==> src/rtl/hazard_stall_ctrl_if.sv <==
// ----------------------------------------------------------------------------
// hazard_stall_ctrl_if
// Groups the signals between the pipeline and the hazard/stall controller.
//   master : pipeline side; drives ID/EX hazard inputs, receives stall,
//            bubble, flush and mul/div controls plus the perf counters.
//   slave  : controller side; the reverse directions.
// Signals:
//   id_rs1, id_rs2   ID-stage source registers (ADDRESS_W bits)
//   id_use1, id_use2 ID instruction really reads rs1 / rs2
//   ex_valid, ex_rd, ex_mem_read, ex_is_muldiv, ex_br_taken  EX-stage info
//   pc_stall, ifid_stall, idex_stall, idex_bubble, exmem_bubble,
//   ifid_flush, idex_flush, mdu_start, mdu_done               controls
//   stall_cnt, flush_cnt  saturating perf counters (PERF_W bits)
// ----------------------------------------------------------------------------
interface hazard_stall_ctrl_if #(
  parameter int ADDRESS_W = 5,
  parameter int PERF_W    = 16
);
  logic [ADDRESS_W-1:0] id_rs1;
  logic [ADDRESS_W-1:0] id_rs2;
  logic                 id_use1;
  logic                 id_use2;
  logic                 ex_valid;
  logic [ADDRESS_W-1:0] ex_rd;
  logic                 ex_mem_read;
  logic                 ex_is_muldiv;
  logic                 ex_br_taken;

  logic                 pc_stall;
  logic                 ifid_stall;
  logic                 idex_stall;
  logic                 idex_bubble;
  logic                 exmem_bubble;
  logic                 ifid_flush;
  logic                 idex_flush;
  logic                 mdu_start;
  logic                 mdu_done;
  logic [PERF_W-1:0]    stall_cnt;
  logic [PERF_W-1:0]    flush_cnt;

  modport master (
    output id_rs1, id_rs2, id_use1, id_use2, ex_valid, ex_rd,
           ex_mem_read, ex_is_muldiv, ex_br_taken,
    input  pc_stall, ifid_stall, idex_stall, idex_bubble, exmem_bubble,
           ifid_flush, idex_flush, mdu_start, mdu_done, stall_cnt, flush_cnt
  );

  modport slave (
    input  id_rs1, id_rs2, id_use1, id_use2, ex_valid, ex_rd,
           ex_mem_read, ex_is_muldiv, ex_br_taken,
    output pc_stall, ifid_stall, idex_stall, idex_bubble, exmem_bubble,
           ifid_flush, idex_flush, mdu_start, mdu_done, stall_cnt, flush_cnt
  );
endinterface

==> src/rtl/hazard_stall_ctrl.sv <==
// ----------------------------------------------------------------------------
// hazard_stall_ctrl
// Pipeline hazard controller for the 5-stage core. Detects load-use hazards,
// sequences multi-cycle mul/div occupancy of EX, and issues taken-branch
// flushes. Controls are combinational from state and inputs.
// Ports:
//   clk    rising-edge clock
//   rst_n  synchronous active-low reset; forces all controls to 0
//   bus    hazard_stall_ctrl_if.slave (hazard inputs, controls, counters)
// ----------------------------------------------------------------------------
module hazard_stall_ctrl #(
  parameter int ADDRESS_W = 5,
  parameter int MD_LAT    = 4,
  parameter int PERF_W    = 16
) (
  input  logic               clk,
  input  logic               rst_n,
  hazard_stall_ctrl_if.slave bus
);

  localparam int CNT_W = (MD_LAT > 2) ? $clog2(MD_LAT) : 1;

  typedef enum logic [1:0] {RUN, MD_BUSY, MD_DONE} state_t;

  state_t            state_q, state_d;
  logic [CNT_W-1:0]  cnt_q, cnt_d;
  logic [PERF_W-1:0] stall_cnt_q, stall_cnt_d;
  logic [PERF_W-1:0] flush_cnt_q, flush_cnt_d;

  logic md_hit, lu_hit, br_hit;
  logic pc_stall, ifid_stall, idex_stall, idex_bubble, exmem_bubble;
  logic ifid_flush, idex_flush, mdu_start, mdu_done;

  assign md_hit = bus.ex_valid & bus.ex_is_muldiv;
  assign br_hit = bus.ex_valid & bus.ex_br_taken;
  // x0 is hardwired zero, so a load targeting it can never create a hazard.
  assign lu_hit = bus.ex_valid & bus.ex_mem_read & (bus.ex_rd != '0) &
                  ((bus.id_use1 & (bus.id_rs1 == bus.ex_rd)) |
                   (bus.id_use2 & (bus.id_rs2 == bus.ex_rd)));

  // Next-state and control decode. The start cycle counts as the first
  // stall cycle, so MD_BUSY runs MD_LAT-1 cycles (cnt from MD_LAT-2 to 0).
  // MD_DONE ignores md_hit because EX still holds the finishing mul/div.
  always_comb begin
    state_d      = state_q;
    cnt_d        = cnt_q;
    pc_stall     = 1'b0;
    ifid_stall   = 1'b0;
    idex_stall   = 1'b0;
    idex_bubble  = 1'b0;
    exmem_bubble = 1'b0;
    ifid_flush   = 1'b0;
    idex_flush   = 1'b0;
    mdu_start    = 1'b0;
    mdu_done     = 1'b0;

    case (state_q)
      RUN: begin
        if (md_hit) begin
          mdu_start    = 1'b1;
          pc_stall     = 1'b1;
          ifid_stall   = 1'b1;
          idex_stall   = 1'b1;
          exmem_bubble = 1'b1;
          cnt_d        = CNT_W'(MD_LAT - 2);
          state_d      = MD_BUSY;
        end else if (br_hit) begin
          ifid_flush = 1'b1;
          idex_flush = 1'b1;
        end else if (lu_hit) begin
          pc_stall    = 1'b1;
          ifid_stall  = 1'b1;
          idex_bubble = 1'b1;
        end
      end
      MD_BUSY: begin
        pc_stall     = 1'b1;
        ifid_stall   = 1'b1;
        idex_stall   = 1'b1;
        exmem_bubble = 1'b1;
        if (cnt_q == '0) begin
          state_d = MD_DONE;
        end else begin
          cnt_d = cnt_q - 1'b1;
        end
      end
      MD_DONE: begin
        mdu_done = 1'b1;
        state_d  = RUN;
        if (br_hit) begin
          ifid_flush = 1'b1;
          idex_flush = 1'b1;
        end else if (lu_hit) begin
          pc_stall    = 1'b1;
          ifid_stall  = 1'b1;
          idex_bubble = 1'b1;
        end
      end
      default: begin
        state_d = RUN;
      end
    endcase

    if (!rst_n) begin
      pc_stall     = 1'b0;
      ifid_stall   = 1'b0;
      idex_stall   = 1'b0;
      idex_bubble  = 1'b0;
      exmem_bubble = 1'b0;
      ifid_flush   = 1'b0;
      idex_flush   = 1'b0;
      mdu_start    = 1'b0;
      mdu_done     = 1'b0;
    end
  end

  // Perf counters stick at all-ones instead of wrapping.
  always_comb begin
    stall_cnt_d = stall_cnt_q;
    flush_cnt_d = flush_cnt_q;
    if (pc_stall && (stall_cnt_q != '1)) begin
      stall_cnt_d = stall_cnt_q + 1'b1;
    end
    if (ifid_flush && (flush_cnt_q != '1)) begin
      flush_cnt_d = flush_cnt_q + 1'b1;
    end
  end

  always_ff @(posedge clk) begin
    if (!rst_n) begin
      state_q     <= RUN;
      cnt_q       <= '0;
      stall_cnt_q <= '0;
      flush_cnt_q <= '0;
    end else begin
      state_q     <= state_d;
      cnt_q       <= cnt_d;
      stall_cnt_q <= stall_cnt_d;
      flush_cnt_q <= flush_cnt_d;
    end
  end

  assign bus.pc_stall     = pc_stall;
  assign bus.ifid_stall   = ifid_stall;
  assign bus.idex_stall   = idex_stall;
  assign bus.idex_bubble  = idex_bubble;
  assign bus.exmem_bubble = exmem_bubble;
  assign bus.ifid_flush   = ifid_flush;
  assign bus.idex_flush   = idex_flush;
  assign bus.mdu_start    = mdu_start;
  assign bus.mdu_done     = mdu_done;
  assign bus.stall_cnt    = stall_cnt_q;
  assign bus.flush_cnt    = flush_cnt_q;

endmodule
==> src/flat_wrapper.sv <==
// flat-port wrapper written by rule: the top's interface ports become plain ports
module hazard_stall_ctrl_flat 
#(
  parameter int ADDRESS_W = 5,
  parameter int MD_LAT    = 4,
  parameter int PERF_W    = 16
)
  (clk, rst_n, bus_id_rs1, bus_id_rs2, bus_id_use1, bus_id_use2, bus_ex_valid, bus_ex_rd, bus_ex_mem_read, bus_ex_is_muldiv, bus_ex_br_taken, bus_pc_stall, bus_ifid_stall, bus_idex_stall, bus_idex_bubble, bus_exmem_bubble, bus_ifid_flush, bus_idex_flush, bus_mdu_start, bus_mdu_done, bus_stall_cnt, bus_flush_cnt);
  hazard_stall_ctrl_if #(.ADDRESS_W(ADDRESS_W), .PERF_W(PERF_W)) bus_i ();
  input  logic clk;
  input  logic rst_n;
  input wire logic [$bits(bus_i.id_rs1)-1:0] bus_id_rs1;
  input wire logic [$bits(bus_i.id_rs2)-1:0] bus_id_rs2;
  input wire logic [$bits(bus_i.id_use1)-1:0] bus_id_use1;
  input wire logic [$bits(bus_i.id_use2)-1:0] bus_id_use2;
  input wire logic [$bits(bus_i.ex_valid)-1:0] bus_ex_valid;
  input wire logic [$bits(bus_i.ex_rd)-1:0] bus_ex_rd;
  input wire logic [$bits(bus_i.ex_mem_read)-1:0] bus_ex_mem_read;
  input wire logic [$bits(bus_i.ex_is_muldiv)-1:0] bus_ex_is_muldiv;
  input wire logic [$bits(bus_i.ex_br_taken)-1:0] bus_ex_br_taken;
  output wire logic [$bits(bus_i.pc_stall)-1:0] bus_pc_stall;
  output wire logic [$bits(bus_i.ifid_stall)-1:0] bus_ifid_stall;
  output wire logic [$bits(bus_i.idex_stall)-1:0] bus_idex_stall;
  output wire logic [$bits(bus_i.idex_bubble)-1:0] bus_idex_bubble;
  output wire logic [$bits(bus_i.exmem_bubble)-1:0] bus_exmem_bubble;
  output wire logic [$bits(bus_i.ifid_flush)-1:0] bus_ifid_flush;
  output wire logic [$bits(bus_i.idex_flush)-1:0] bus_idex_flush;
  output wire logic [$bits(bus_i.mdu_start)-1:0] bus_mdu_start;
  output wire logic [$bits(bus_i.mdu_done)-1:0] bus_mdu_done;
  output wire logic [$bits(bus_i.stall_cnt)-1:0] bus_stall_cnt;
  output wire logic [$bits(bus_i.flush_cnt)-1:0] bus_flush_cnt;
  assign bus_i.id_rs1 = bus_id_rs1;
  assign bus_i.id_rs2 = bus_id_rs2;
  assign bus_i.id_use1 = bus_id_use1;
  assign bus_i.id_use2 = bus_id_use2;
  assign bus_i.ex_valid = bus_ex_valid;
  assign bus_i.ex_rd = bus_ex_rd;
  assign bus_i.ex_mem_read = bus_ex_mem_read;
  assign bus_i.ex_is_muldiv = bus_ex_is_muldiv;
  assign bus_i.ex_br_taken = bus_ex_br_taken;
  assign bus_pc_stall = bus_i.pc_stall;
  assign bus_ifid_stall = bus_i.ifid_stall;
  assign bus_idex_stall = bus_i.idex_stall;
  assign bus_idex_bubble = bus_i.idex_bubble;
  assign bus_exmem_bubble = bus_i.exmem_bubble;
  assign bus_ifid_flush = bus_i.ifid_flush;
  assign bus_idex_flush = bus_i.idex_flush;
  assign bus_mdu_start = bus_i.mdu_start;
  assign bus_mdu_done = bus_i.mdu_done;
  assign bus_stall_cnt = bus_i.stall_cnt;
  assign bus_flush_cnt = bus_i.flush_cnt;
  hazard_stall_ctrl #(.ADDRESS_W(ADDRESS_W), .MD_LAT(MD_LAT), .PERF_W(PERF_W)) u_core (.clk(clk), .rst_n(rst_n), .bus(bus_i));
endmodule
==> config.mk <==
export PLATFORM = ihp-sg13g2
export DESIGN_NAME = hazard_stall_ctrl_flat
export DESIGN_NICKNAME = d
export VERILOG_FILES = /design/src/rtl/hazard_stall_ctrl_if.sv /design/src/rtl/hazard_stall_ctrl.sv /design/src/flat_wrapper.sv
export SDC_FILE = /design/constraint.sdc
export NUM_CORES = 1
export LEC_CHECK = 0
export ABC_AREA = 1
export BUFFER_PORTS_ARGS = -buffer_cell sg13g2_buf_4
export CORE_UTILIZATION = 58
export DETAILED_ROUTE_END_ITERATION = 7
export HOLD_SLACK_MARGIN = 0.12
export PLACE_DENSITY_LB_ADDON = 0.1
export SYNTH_ARGS = -nofsm -noshare
export SYNTH_HDL_FRONTEND = slang
export SYNTH_SLANG_ARGS = --single-unit
==> constraint.sdc <==
create_clock -name clk -period 3.4 [get_ports clk]
set_input_delay 0.34 -clock clk [delete_from_list [all_inputs] [get_ports clk]]
set_output_delay 0.34 -clock clk [all_outputs]
set_load 0.03 [all_outputs]
# After elaboration in Yosys (flattened, before gate mapping)
# Cells that the tools add are included.
# word_totals
regBits	36
input_bits	23
out_inout_bits	41
word_cells	57
# classes
add_sub_neg	3
n_eq_ne	9
muxes	25
bitwise_logic	8
reduce_logical	8
# ops
operator	count
adder 16 x 1 -> 16 bit, second input constant	2
inequality test 16 bit, second input constant	2
2-to-1 mux 1 bit	15
== test 5 bit	2
2-to-1 mux 2 bit	4
case mux 2 bit (2 select lines)	2
bitwise AND 1 bit	7
case mux 1 bit (2 select lines)	3
nonzero test 5 bit	1
zero test 2 bit	2
inequality test 2 x 1 -> 1 bit, second input constant	2
case mux 1 bit (3 select lines)	1
AND reduction 3 bit	1
== test 2 x 1 -> 1 bit, second input constant	1
== test 2 bit, second input constant	1
logical AND 1 bit	2
inequality test 2 bit, second input constant	1
AND reduction 2 bit	1
nonzero test 2 bit	1
subtractor 2 x 1 -> 2 bit, second input constant	1
bitwise OR 1 bit	1

# Depth between registers and ports, before layout
# Gate-level depths: netlist (run 1).
# depth
word_depth	10
depth_mapped	13
mapped_depth_nobuf	11

# Least setup slack after synthesis (run 1)
# OpenSTA, ideal clock, no wires.
# synth_path
kind	input to output
from	in rst_n
to	out bus_ifid_flush
t_arrival_ps	1364
required_time_ps	3060
slack_ps	1696
cell_stages	6
path_buffers	2
cell_sequence	buf_1 inv_1 nor2_1 nand4_1 inv_1 buf_1
# synth_via
elab_chain_cells	1
# synth_lines
element	line	source
from (decl)	flat_wrapper.sv:11	input logic rst_n;
2-to-1 mux 1 bit	--	
to (decl)	flat_wrapper.sv:26	output wire logic [$bits(bus_i.ifid_flush)-1:0] bus_ifid_flush;
# Every way passes these cells.

# Worst setup path after layout (run 1)
# layout_path
from	reg u_core.stall_cnt_q[0], in the netlist u_core.bus.stall_cnt[0]
to	reg u_core.stall_cnt_q[3], in the netlist u_core.bus.stall_cnt[3]
# layout_via
elab_chain_cells	2
word_cells_on_any_way	3
classes_between	add/sub: 1; eq/ne: 1; reduce/logical: 1
# layout_lines
element	line	source
from (decl)	hazard_stall_ctrl.sv:27	logic [PERF_W-1:0] stall_cnt_q, stall_cnt_d;
from (signal assigned)	hazard_stall_ctrl.sv:138	stall_cnt_q <= stall_cnt_d;
branches (longest 2 deep; another with adder 16 x 1 -> 16 bit)	--	
# Several ways; the timed one is not identified.
# A chain may end at the register's enable or synchronous reset.

==> summary.md, run 1 <==
| Metric | Value |
|---|---|
| Arrival @ worst endpoint | `between 2000 and 2500 ps` |
| CTS tree | `done` |
| DRT antenna net count | `0` |
| Hold Startpoint | `u_core.cnt_q[1]` |
| Core ar. | `around 6600 sq um` |
| Layout cell share with drive strength beyond 1 | `between 20% and 30%` |
| Gp weighted congestion | `between 0.4 and 0.5` |
| Final setup vio count | `0` |
| Initial core utilization | `a little over 60%` |
| Register area share after synthesis | `around 44%` |
| Worst rel slew slack | `between 80% and 90%` |
| Vias in the first global route | `about 2100` |
| Initial antenna violation count | `0` |
| I/O Buffers | `63` |
| # H-tree levels | `3` |
| WS Path Type | `flop to flop` |
| Nets@finish | `about 430` |
| Initial DRC count | `140` |
| Max stage delay on crit path | `280 ps` |
| Num CTS Buffers | `9` |
| Post-DP HPWL | `roughly 6.3 mm` |
| Die Area | `14100 sq um` |
| GRT Util Overall | `between 7 and 8%` |
| Via count | `approximately 2100` |
| Pwr per Cell Area | `between 150 and 200 nW/um^2` |
| Commonest non-fill, non-tap cells in the layout | `buf_4 (72), inv_1 (47), nand2_1 (46)` |
| Chip height | `119 um` |
| Die width | `~120 um` |
| Crit start category | `flop` |
| Post-CTS Hold Buffers | `0` |
| Final hold slack | `around 290 ps` |
| Main synth FF type | `dfrbpq_1` |
| Rows | `21` |
| Final WL | `7.47 mm` |
| Setup crit start | `u_core.bus.stall_cnt[0]` |
| Outcome | `finished, final reports clean` |
| Post-CTS setup buffers | `0` |
| Io pins | `64` |
| Avg Vias per Cell | `slightly above 5` |
| Hold crit path type | `flop to flop` |
| Total grt overflow | `0` |
| Max-Cap Viols | `0` |
| Antenna Cells | `0` |
| Fin. Hold Viols | `0` |
| Fin crit share | `approximately two thirds` |
| Yosys cell types | `29` |
| Reg clk slew, reported paths | `40 ps` |
| CTS Sinks | `36` |
| Setup TNS | `0 ps` |
| Area grow syn2layout | `31.0%` |
| Global-route wire length before repair | `approximately 12 mm` |
| Most common cell after layout, fill and taps aside | `buf_4` |
| Post_cts resized | `0` |
| Minimum clock period | `about 2300 ps` |
| Leakage | `114 nW` |
| Tap Cells | `0` |
| Critical Path RT | `3500 ps` |
| RSZ-0062 raised after global routing | `no` |
| Worst Clk Skew | `6.98 ps` |
| Most Crowded Layer GR | `Metal2` |
| Root Buffer | `buf_4` |
| GR Layer Usage Metal2 | `between 20% and 30%` |
| Crit end category | `flop` |
| Fmax | `0.435 GHz` |
| Critical Path, Cell by Cell | `nand2_2, nor3_2, nand4_1, nor3_2, nand3_1, nor3_2, nand3_1, nand2_2, buf_1, buf_1, a21oi_1, nor2_1` |
| Synth Warn # | `1` |
| Mapped Area | `4050 sq um` |
| WL/cell | `18.4 um` |
| Initial DRT Pass Iterations | `4` |
| Post-layout util | `about four fifths` |
| FF-to-FF Start | `u_core.bus.stall_cnt[0]` |
| Metal3 Usage GRT | `roughly 11%` |
| Synthesis-stage register bit count | `36` |
| Max rail drop VDD | `roughly 1700 uV` |
| Critical path's slowest cell | `nand3_1` |
| Pins over their fanout limit | `0` |
| GR Metal4 Demand/Resource | `0%` |
| Max-slew violations | `0` |
| Post-route DRC | `0` |
| Mean Syn Cell Area | `around 14 sq um` |
| Slew @ Worst Pin | `329 ps` |
| Maximum fanout along the worst path | `8` |
| Bufs on Longest Clock Path | `2` |
| Most frequent CP cell | `nor3_2` |
| Worst-skew pair later-pin latency | `~220 ps` |
| Post-Syn Instances | `~300` |
| Pin count of the biggest net entering global routing | `9` |
## sequential cells by signal, summed over array words and instances (netlist names)
register,count
u_core.bus.flush_cnt,16
u_core.bus.stall_cnt,16
u_core.cnt_q,2
u_core.state_q,2
## Yosys cell counts, types with 3 or more instances
library cell	number	area share (%)
a21oi_1	27	6.0
a21oi_2	4	1.4
buf_1	6	1.1
buf_4	3	1.1
dfrbpq_1	36	44
inv_1	43	5.8
nand2_1	46	8.2
nand2_2	16	4.3
nand2b_1	4	0.90
nand3_1	20	4.5
nand4_1	6	1.6
nor2_1	34	6.1
nor2b_1	4	0.90
nor3_1	6	1.3
nor3_2	6	2.4
o21ai_1	6	1.3
xnor2_1	10	3.6
## worst max-delay path: cells and delay by family, from the launching register on
kind	cells	cell delay [ps]
AOI/OAI and AO/OA	1	80
buffers and inverters	2	370
DFF	1	230
and+or+nand+nor	9	1510
## through the flow
| step | area, sq um | worst slack, ps | power, mW | cells |
|---|---|---|---|---|
| 2_1_floorplan | 4300 | 1700 | 0.654 | 331 |
| 3_3_place_gp | 5150 | 1260 | 0.690 | 393 |
| 3_5_place_dp | 5150 | 1140 | 0.693 | 393 |
| 5_1_grt | 5310 | 825 | 0.920 | 406 |
| 6_report | 5310 | 1100 | 0.885 | 406 |
| 4_1_cts | 5310 | 1120 | 0.893 | 406 |
## where the power goes
part / internal, mW / switching, mW / total, mW
Clock: 0.100 / 0.0988 / 0.199
Sequential: 0.585 / 0.00588 / 0.591
Combinational: 0.0404 / 0.0543 / 0.0948
Total: 0.726 / 0.159 / 0.885
## path summary, 6_finish.rpt
| path | end | slack, ps | depth (start not counted) |
|---|---|---|---|
| setup reg to reg | u_core.bus.stall_cnt[3] | 1100 | 12 |
| hold reg to reg | u_core.state_q[1] | 290 | 1 |
| setup / recovery | u_core.bus.stall_cnt[3] | 1100 | 12 |
| hold / removal | u_core.state_q[1] | 290 | 1 |
## layout make-up
| class | count | area (sq um) |
|---|---|---|
| Multi-Input combinational cell | 202 | 1890 |
| Inverter | 44 | 241 |
| Clock buffer | 9 | 131 |
| Tie cell | 36 | 261 |
| Timing Repair Buffer | 75 | 1000 |
| Fill cell | 297 | 1290 |
| Clock inverter | 4 | 21.8 |
| Sequential cell | 36 | 1760 |
## layer usage
layer,wire length (um),vias to the layer above
Metal5,0,-
Metal4,201,0
Metal3,2990,50
Metal2,4280,894
Metal1,-,1147
## cells by family (layout without fill, tap and decap cells)
logic type	Yosys count	count (layout)	synth area share, %
flops	36	36	43.5
xor+xnor	12	12	4.30
simple gates	148	148	31.9
other cells	1	36	0.179
buf+inv	57	132	9.72
compound gates	42	42	10.4
(Power assumes the default switching activity.)
==> run 2, diff against run 1 <==
- ABC_AREA: 1 -> 0
- CORE_UTILIZATION: 58 -> 53
- clock period: 3.4 -> 2.4 ns (I/O delays scaled with it)
==> run 2 against run 1 <==
Effect of this change:
- clock-buffer cell count unchanged
- core utilization down 7.5 points
- non-clock buffer count down 4
- final cell count down 14%
- routed wire length down 2.4%
- largest cell class unchanged
==> summary.md, run 2 <==
| Metric | Value |
|---|---|
| Max rail drop VDD | `2010 uV (+19%)` |
| Initial DRC count | `110 (-21%)` |
| Post-place instance area | `4940 sq um (-4.0%)` |
| Most common cell after layout, fill and taps aside | `buf_4` |
| RSZ-0062 raised after global routing | `no` |
| Largest area contributor in the netlist | `dfrbpq_1` |
| Initial core utilization | `54.4% (-7.1 points)` |
| Initial DRT Pass Iterations | `4 (unchanged)` |
| P_int | `1.00 mW (+38%)` |
| I/O Buffers | `63 (unchanged)` |
| Bufs on Longest Clock Path | `2 (unchanged)` |
| Post-route DRC | `0 (unchanged)` |
| Top cell type's share of synthesized area | `46.4% (+2.9 points)` |
| Worst R2R End | `u_core.bus.flush_cnt[11]` |
| Post-DP HPWL | `6.02 mm (-3.7%)` |
| WS Path Type | `flop to flop` |
| FF-to-FF Start | `u_core.state_q[0]` |
| Pin count of the biggest net entering global routing | `9 (unchanged)` |
| Reg2Reg Depth | `6 (-6)` |
| Root Buffer | `buf_4` |
| Metal3 WL | `3.32 mm (+11%)` |
| Gate power share | `7.8% (-2.9 points)` |
| Fin. Hold Viols | `0 (unchanged)` |
| Reg clk slew, reported paths | `40 ps (about the same)` |
| CTS tree | `done` |
| Synthesis-stage register bit count | `36 (unchanged)` |
| Synth area leaders | `dfrbpq_1 (46%), xor2_1 (5.4%), nor2_1 (4.4%)` |
| Hold Startpoint | `rst_n` |
| Final setup vio count | `0 (unchanged)` |
| Worst rel slew slack | `84.5% (-2.3 points)` |
| Rows | `22 (+4.8%)` |
| Pwr per Cell Area | `234 nW/um^2 (+40%)` |
| WL/cell | `20.9 um (+14%)` |
| Post-CTS setup buffers | `0 (unchanged)` |
| Via count | `1872 (-10%)` |
| Most frequent cell after synthesis | `dfrbpq_1` |
| Mean Syn Cell Area | `15.8 sq um (+15%)` |
| Top cells by count, synth | `dfrbpq_1 (36), nor2_1 (23), inv_1 (17)` |
| Sw frac | `15.9% (-2.1 points)` |
| Die Area | `14300 sq um (+1.8%)` |
| Arrival @ worst endpoint | `1630 ps (-770 ps)` |
| Initial antenna violation count | `0 (unchanged)` |
| Worst Clk Skew | `4.39 ps (-2.60 ps)` |
| Die width | `120 um (+0.92%)` |
| Io pins | `64 (unchanged)` |
| Final WL | `7.29 mm (-2.4%)` |
| Cell area after layout | `5100 sq um (-3.9%)` |
| Max-slew violations | `0 (unchanged)` |
| Leakage | `148 nW (+31%)` |
| Post_cts resized | `0 (unchanged)` |
| Crit start category | `flop` |
| Hold crit path type | `input port to flop` |
| Post-Syn Instances | `241 (-19%)` |
| Main synth FF type | `dfrbpq_1` |
| Critical Path RT | `2490 ps (-1010 ps)` |
| DRT antenna net count | `0 (unchanged)` |
| Chip height | `120 um (+0.92%)` |
| Worst setup margin | `863 ps (-239 ps)` |
| Psw | `190 uW (+19%)` |
| Pins over their fanout limit | `0 (unchanged)` |
| Tap Cells | `0 (unchanged)` |
| Post-CTS Hold Buffers | `0 (unchanged)` |
| Global-route wire length before repair | `11.9 mm (-3.8%)` |
| Total grt overflow | `0 (unchanged)` |
| Vias in the first global route | `1934 (-6.5%)` |
| Hold path depth | `4 (+3)` |
| Antenna Cells | `0 (unchanged)` |
| Nets@finish | `370 (-13%)` |
| Outcome | `finished, final reports clean` |
| Gp weighted congestion | `0.590 (+26%)` |
| Layout cell share with drive strength beyond 1 | `21.5% (-3.6 points)` |
| Avg Vias per Cell | `5.36 (+4.1%)` |
| Num CTS Buffers | `9 (unchanged)` |
| Max-Cap Viols | `0 (unchanged)` |
| Commonest non-fill, non-tap cells in the layout | `buf_4 (72), dfrbpq_1 (36), tiehi (36)` |
| Hold endpoint | `u_core.bus.stall_cnt[2]` |
| Fillers | `336 (+13%)` |
| Setup slack, reg-to-reg | `860 ps (-240 ps)` |
| # H-tree levels | `3 (unchanged)` |
| Crit end category | `flop` |
| CTS Sinks | `36 (unchanged)` |
| Minimum clock period | `1540 ps (-761 ps)` |
| Register area share after synthesis | `46.4% (+2.9 points)` |
| Fmax | `0.651 GHz (+50%)` |
| Setup TNS | `0 ps (unchanged)` |
| Fin crit share | `64.1% (-3.5 points)` |
| Pre-CTS setup slack | `711 ps (-429 ps)` |
| Worst-skew pair later-pin latency | `220 ps (about the same)` |
| GRT Util Overall | `7.48% (-0.26 points)` |
| Slew @ Worst Pin | `388 ps (+58.8 ps)` |
| Sequential share of power | `68.8% (+2.0 points)` |
| Area grow syn2layout | `34.2%` |
| Wl on Metal2 | `3.88 mm (-9.2%)` |
| Metal4 WL | `91 um (-55%)` |
| Clock power share | `23.4% (+0.9 points)` |
| Yosys cell types | `26 (-10%)` |
| Core ar. | `6990 sq um (+6.0%)` |
| Mapped Area | `3800 sq um (-6.2%)` |
| Maximum fanout along the worst path | `6 (-2)` |
| Synth Warn # | `1 (unchanged)` |
==> run 2: cell types whose count changed after synthesis, sizes merged, moves of 6 or more <==
cell,previous run,this run
a21o,1,8
a21oi,31,14
and2,2,14
and3,1,8
inv,44,17
mux2,0,6
nand2,62,9
nand3,20,13
nand4,6,14
nor2,36,23
nor4,1,7
xor2,2,14
==> run 2: cells by family (layout without fill, tap and decap cells) <==
group / count (synthesis) / count (layout) / share of synthesized area, %
simple gates: 116 / 116 / 29.2
flops: 36 / 36 / 46.4
other cells: 1 / 36 / 0.191
mux: 6 / 6 / 2.87
compound gates: 35 / 35 / 9.51
xor+xnor: 19 / 19 / 7.26
buf+inv: 28 / 101 / 4.54
==> run 2: worst max-delay path by stage <==
| stage | startpoint | end | slack [ps] | cells past startpoint |
|---|---|---|---|---|
| after floorplan | bus_ex_rd[2] | bus_pc_stall | 890 | 7 |
| after global placement | rst_n | u_core.bus.flush_cnt[11] | 760 | 7 |
| after detailed placement | rst_n | u_core.bus.flush_cnt[11] | 710 | 7 |
| after CTS | u_core.state_q[1] | u_core.bus.flush_cnt[11] | 860 | 6 |
| after global routing | u_core.state_q[0] | u_core.bus.flush_cnt[11] | 690 | 6 |
| final | u_core.state_q[0] | u_core.bus.flush_cnt[11] | 860 | 6 |
==> run 2: metrics by stage <==
| stage | cells | total power, mW | hold slack (ps) | util [%] |
|---|---|---|---|---|
| 2_1_floorplan | 276 | 0.881 | 319 | - |
| 3_3_place_gp | 336 | 0.922 | 300 | 70.8 |
| 3_5_place_dp | 336 | 0.924 | 305 | 70.8 |
| 4_1_cts | 349 | 1.20 | 274 | 73.0 |
| 5_1_grt | 349 | 1.24 | 275 | 73.0 |
| 6_report | 349 | 1.19 | 279 | 73.0 |
==> run 2: worst max-delay path, cell delays in order (launching register included) <==
cell,delay (ps)
dfrbpq_1,210
nor2b_2,90
nand4_1,370
nor4_2,350
nand4_1,200
xor2_1,130
nor2_1,60
==> run 2: power groups by stage <==
stage / Clock [mW] / Combinational, mW / Sequential [mW]
floorplan: 0 / 0.0478 / 0.833
global placement: 0 / 0.0910 / 0.831
detailed placement: 0 / 0.0922 / 0.831
CTS: 0.289 / 0.0926 / 0.821
global route: 0.317 / 0.102 / 0.821
finish: 0.279 / 0.0933 / 0.822
==> run 2: area by class of cell <==
cell class	instances	area, sq um	area share, %
clock buffer	9	131	2.56
timing repair buffer	71	973	19.1
tie	36	261	5.13
inverter	17	92.5	1.82
sequential	36	1760	34.6
clock inverter	4	21.8	0.427
multi-input combinational	176	1850	36.4
==> run 2: metal layers <==
layer | vias up | share of wire, % | GRT usage (%)
Metal5 | - | 0 | 0
Metal4 | 0 | 1.2 | 0
Metal3 | 25 | 45 | 12.0
Metal2 | 805 | 53 | 18.8
Metal1 | 1042 | - | -
==> run 3, diff against run 2 <==
- ABC_AREA: 0 -> 1
- CORE_UTILIZATION: 53 -> 54
- clock period: 2.4 -> 1.5 ns (I/O delays scaled with it)
==> run 3 against run 2 <==
Effect of this change:
- the run now ends with negative setup slack unresolved
- core utilization rose by 9.5 points
- largest power group unchanged
- highest routed layer unchanged
- clock-buffer cell count up 3
- critical path depth is 5 higher
- sequential share of layout area down 4.4 points
- global-route usage grew 0.14 points
- critical path type unchanged
- sequential cell count stayed put
==> summary.md, run 3 (synthesis gave the netlist of run 1 again) <==
| Metric | Value |
|---|---|
| Outcome | `complete, but fails checks` |
| Failing checks | `negative setup slack` |
| Area grow syn2layout | `45.4%` |
| Pwr per Cell Area | `352 nW/um^2 (+50%)` |
| DRT antenna net count | `0 (unchanged)` |
| Worst setup margin | `-23.6 ps (-886 ps)` |
| Layout Cells excl Fill | `444 (+27%)` |
| Nets@finish | `462 (+25%)` |
| Post-route DRC | `0 (unchanged)` |
| Metal4 WL | `188 um (+110%)` |
| Chip height | `122 um (+1.6%)` |
| Tap Cells | `0 (unchanged)` |
| Via count | `2286 (+22%)` |
| Slew @ Worst Pin | `237 ps (-150 ps)` |
| Post-place instance area | `5400 sq um (+9.2%)` |
| Fin. Hold Viols | `0 (unchanged)` |
| Most common cell after layout, fill and taps aside | `buf_4` |
| Wl on Metal2 | `4.89 mm (+26%)` |
| Max rail drop VDD | `6140 uV (+210%)` |
| Fillers | `300 (-11%)` |
| WS Path Type | `flop to flop` |
| Commonest non-fill, non-tap cells in the layout | `buf_4 (76), inv_1 (43), buf_1 (38)` |
| Die Area | `14800 sq um (+3.3%)` |
| Core ar. | `7150 sq um (+2.3%)` |
| Critical Path, Cell by Cell | `nand2_2, nor3_2, nand4_1, nor3_2, nand3_1, nor3_2, nand3_1, nand2_2, buf_8, nand2_2, a21oi_2` |
| Pins over their fanout limit | `0 (unchanged)` |
| Placed insts | `414 (+23%)` |
| Max-slew violations | `0 (unchanged)` |
| Rows | `22 (unchanged)` |
| Final setup vio count | `11 (+11)` |
| Arrival @ worst endpoint | `1620 ps (about the same)` |
| Minimum clock period | `1520 ps (-13.7 ps)` |
| Bufs on Longest Clock Path | `2 (unchanged)` |
| Worst-skew pair later-pin latency | `220 ps (about the same)` |
| Layout cell share with drive strength beyond 1 | `37.2% (+16 points)` |
| Max stage delay on crit path | `200 ps (-170 ps)` |
| CTS Sinks | `36 (unchanged)` |
| Initial DRT Pass Iterations | `4 (unchanged)` |
| Metal3 WL | `3.50 mm (+5.7%)` |
| Vias in the first global route | `2215 (+15%)` |
| Critical path's slowest cell | `dfrbpq_2` |
| Pin count of the biggest net entering global routing | `9 (unchanged)` |
| Total grt overflow | `0 (unchanged)` |
| Initial DRC count | `96 (-13%)` |
| Fmax | `0.656 GHz (+0.90%)` |
| Die width | `122 um (+1.6%)` |
| Cell area after layout | `5890 sq um (+16%)` |
| Post-DP HPWL | `6.61 mm (+9.7%)` |
| Leakage | `123 nW (-17%)` |
| Total power | `2.07 mW (+73%)` |
| Setup slack, reg-to-reg | `-20 ps (-890 ps)` |
| CTS tree | `done` |
| Post-CTS Hold Buffers | `0 (unchanged)` |
| Antenna Cells | `0 (unchanged)` |
| Avg Vias per Cell | `5.15 (-4.0%)` |
| Root Buffer | `buf_4` |
| Crit end category | `flop` |
| Reg clk slew, reported paths | `40 ps (about the same)` |
| Final WL | `8.58 mm (+18%)` |
| Fin crit share | `102% (+38 points)` |
| Num CTS Buffers | `9 (unchanged)` |
| Global-route wire length before repair | `12.7 mm (+6.6%)` |
| WL/cell | `19.3 um (-7.5%)` |
| Maximum fanout along the worst path | `8 (+2)` |
| Critical Path RT | `1600 ps (-890 ps)` |
| Crit start category | `flop` |
| Io pins | `64 (unchanged)` |
| # H-tree levels | `3 (unchanged)` |
| Gp weighted congestion | `0.466 (-21%)` |
| Worst rel slew slack | `90.5% (+6.0 points)` |
| I/O Buffers | `63 (unchanged)` |
| Max-Cap Viols | `0 (unchanged)` |
| Hold crit path type | `input port to flop` |
| Final hold slack | `257 ps (-22.8 ps)` |
| GRT Util Overall | `7.62% (+0.14 points)` |
| Initial antenna violation count | `0 (unchanged)` |
| Initial core utilization | `56.7% (+2.3 points)` |
| RSZ-0062 raised after global routing | `yes` |
| Worst Clk Skew | `5.37 ps (+0.984 ps)` |
[run 3: changes by cell type in the layout (fill, tap and decap cells not counted), moves of 9 or more]
cell,change
nor3_2,+9
and2_1,-13
buf_1,+30
a21oi_2,+17
nand2_2,+32
nand2_1,+21
inv_1,+22
xor2_1,-12
[run 3: repair_timing]
action | CTS | global route
setup buffers | 4 | 11
resized for setup | 0 | 46
endpoints found under the setup margin | 10 | 34
pin swaps | 2 | 15
[run 3: final timing paths]
| path | start | to | cells after the start |
|---|---|---|---|
| hold / removal | rst_n | u_core.bus.flush_cnt[1] | 4 |
| setup / recovery | u_core.bus.stall_cnt[1] | u_core.bus.stall_cnt[11] | 11 |
| hold reg to reg | u_core.cnt_q[1] | u_core.state_q[1] | 1 |
| setup reg to reg | u_core.bus.stall_cnt[1] | u_core.bus.stall_cnt[11] | 11 |
[run 3: cell type report]
cell class	count	area [sq um]	area share [%]
Clock buffer	12	152	2.59
Timing Repair Buffer	110	1360	23.0
Tie cell	36	261	4.44
Inverter	44	259	4.41
Sequential cell	36	1780	30.2
Clock inverter	4	21.8	0.370
Multi-Input combinational cell	202	2060	35.0
[run 3: metal layers]
layer,part of all wire [%],global-route usage (%),vias up
Metal1,-,-,1224
Metal2,57,19.9,1011
Metal3,41,11.5,51
Metal4,2.2,0,0
Metal5,0,0,-
[run 3: critical path, delay by kind of cell, from the launching register on]
family	cells	cell delay (ps)
AO/OA/AOI/OAI	1	60
buffers and inverters	1	120
flip-flops	1	200
AND/OR/NAND/NOR	9	1020
[run 3: power by group]
part           switching (mW)  internal (mW)
clock                   0.236          0.250
combinational           0.136          0.107
sequential             0.0129           1.33
total                   0.385           1.69
[run 3: per-stage QoR]
step	worst slack, ps	util, %	TNS (ps)
4_1_cts	0.668	78.4	0
6_report	-23.6	82.4	-165
5_1_grt	-170	82.4	-2920
2_1_floorplan	-143	-	-2440
3_5_place_dp	-13.2	75.6	-36.8
3_3_place_gp	13.7	75.6	0
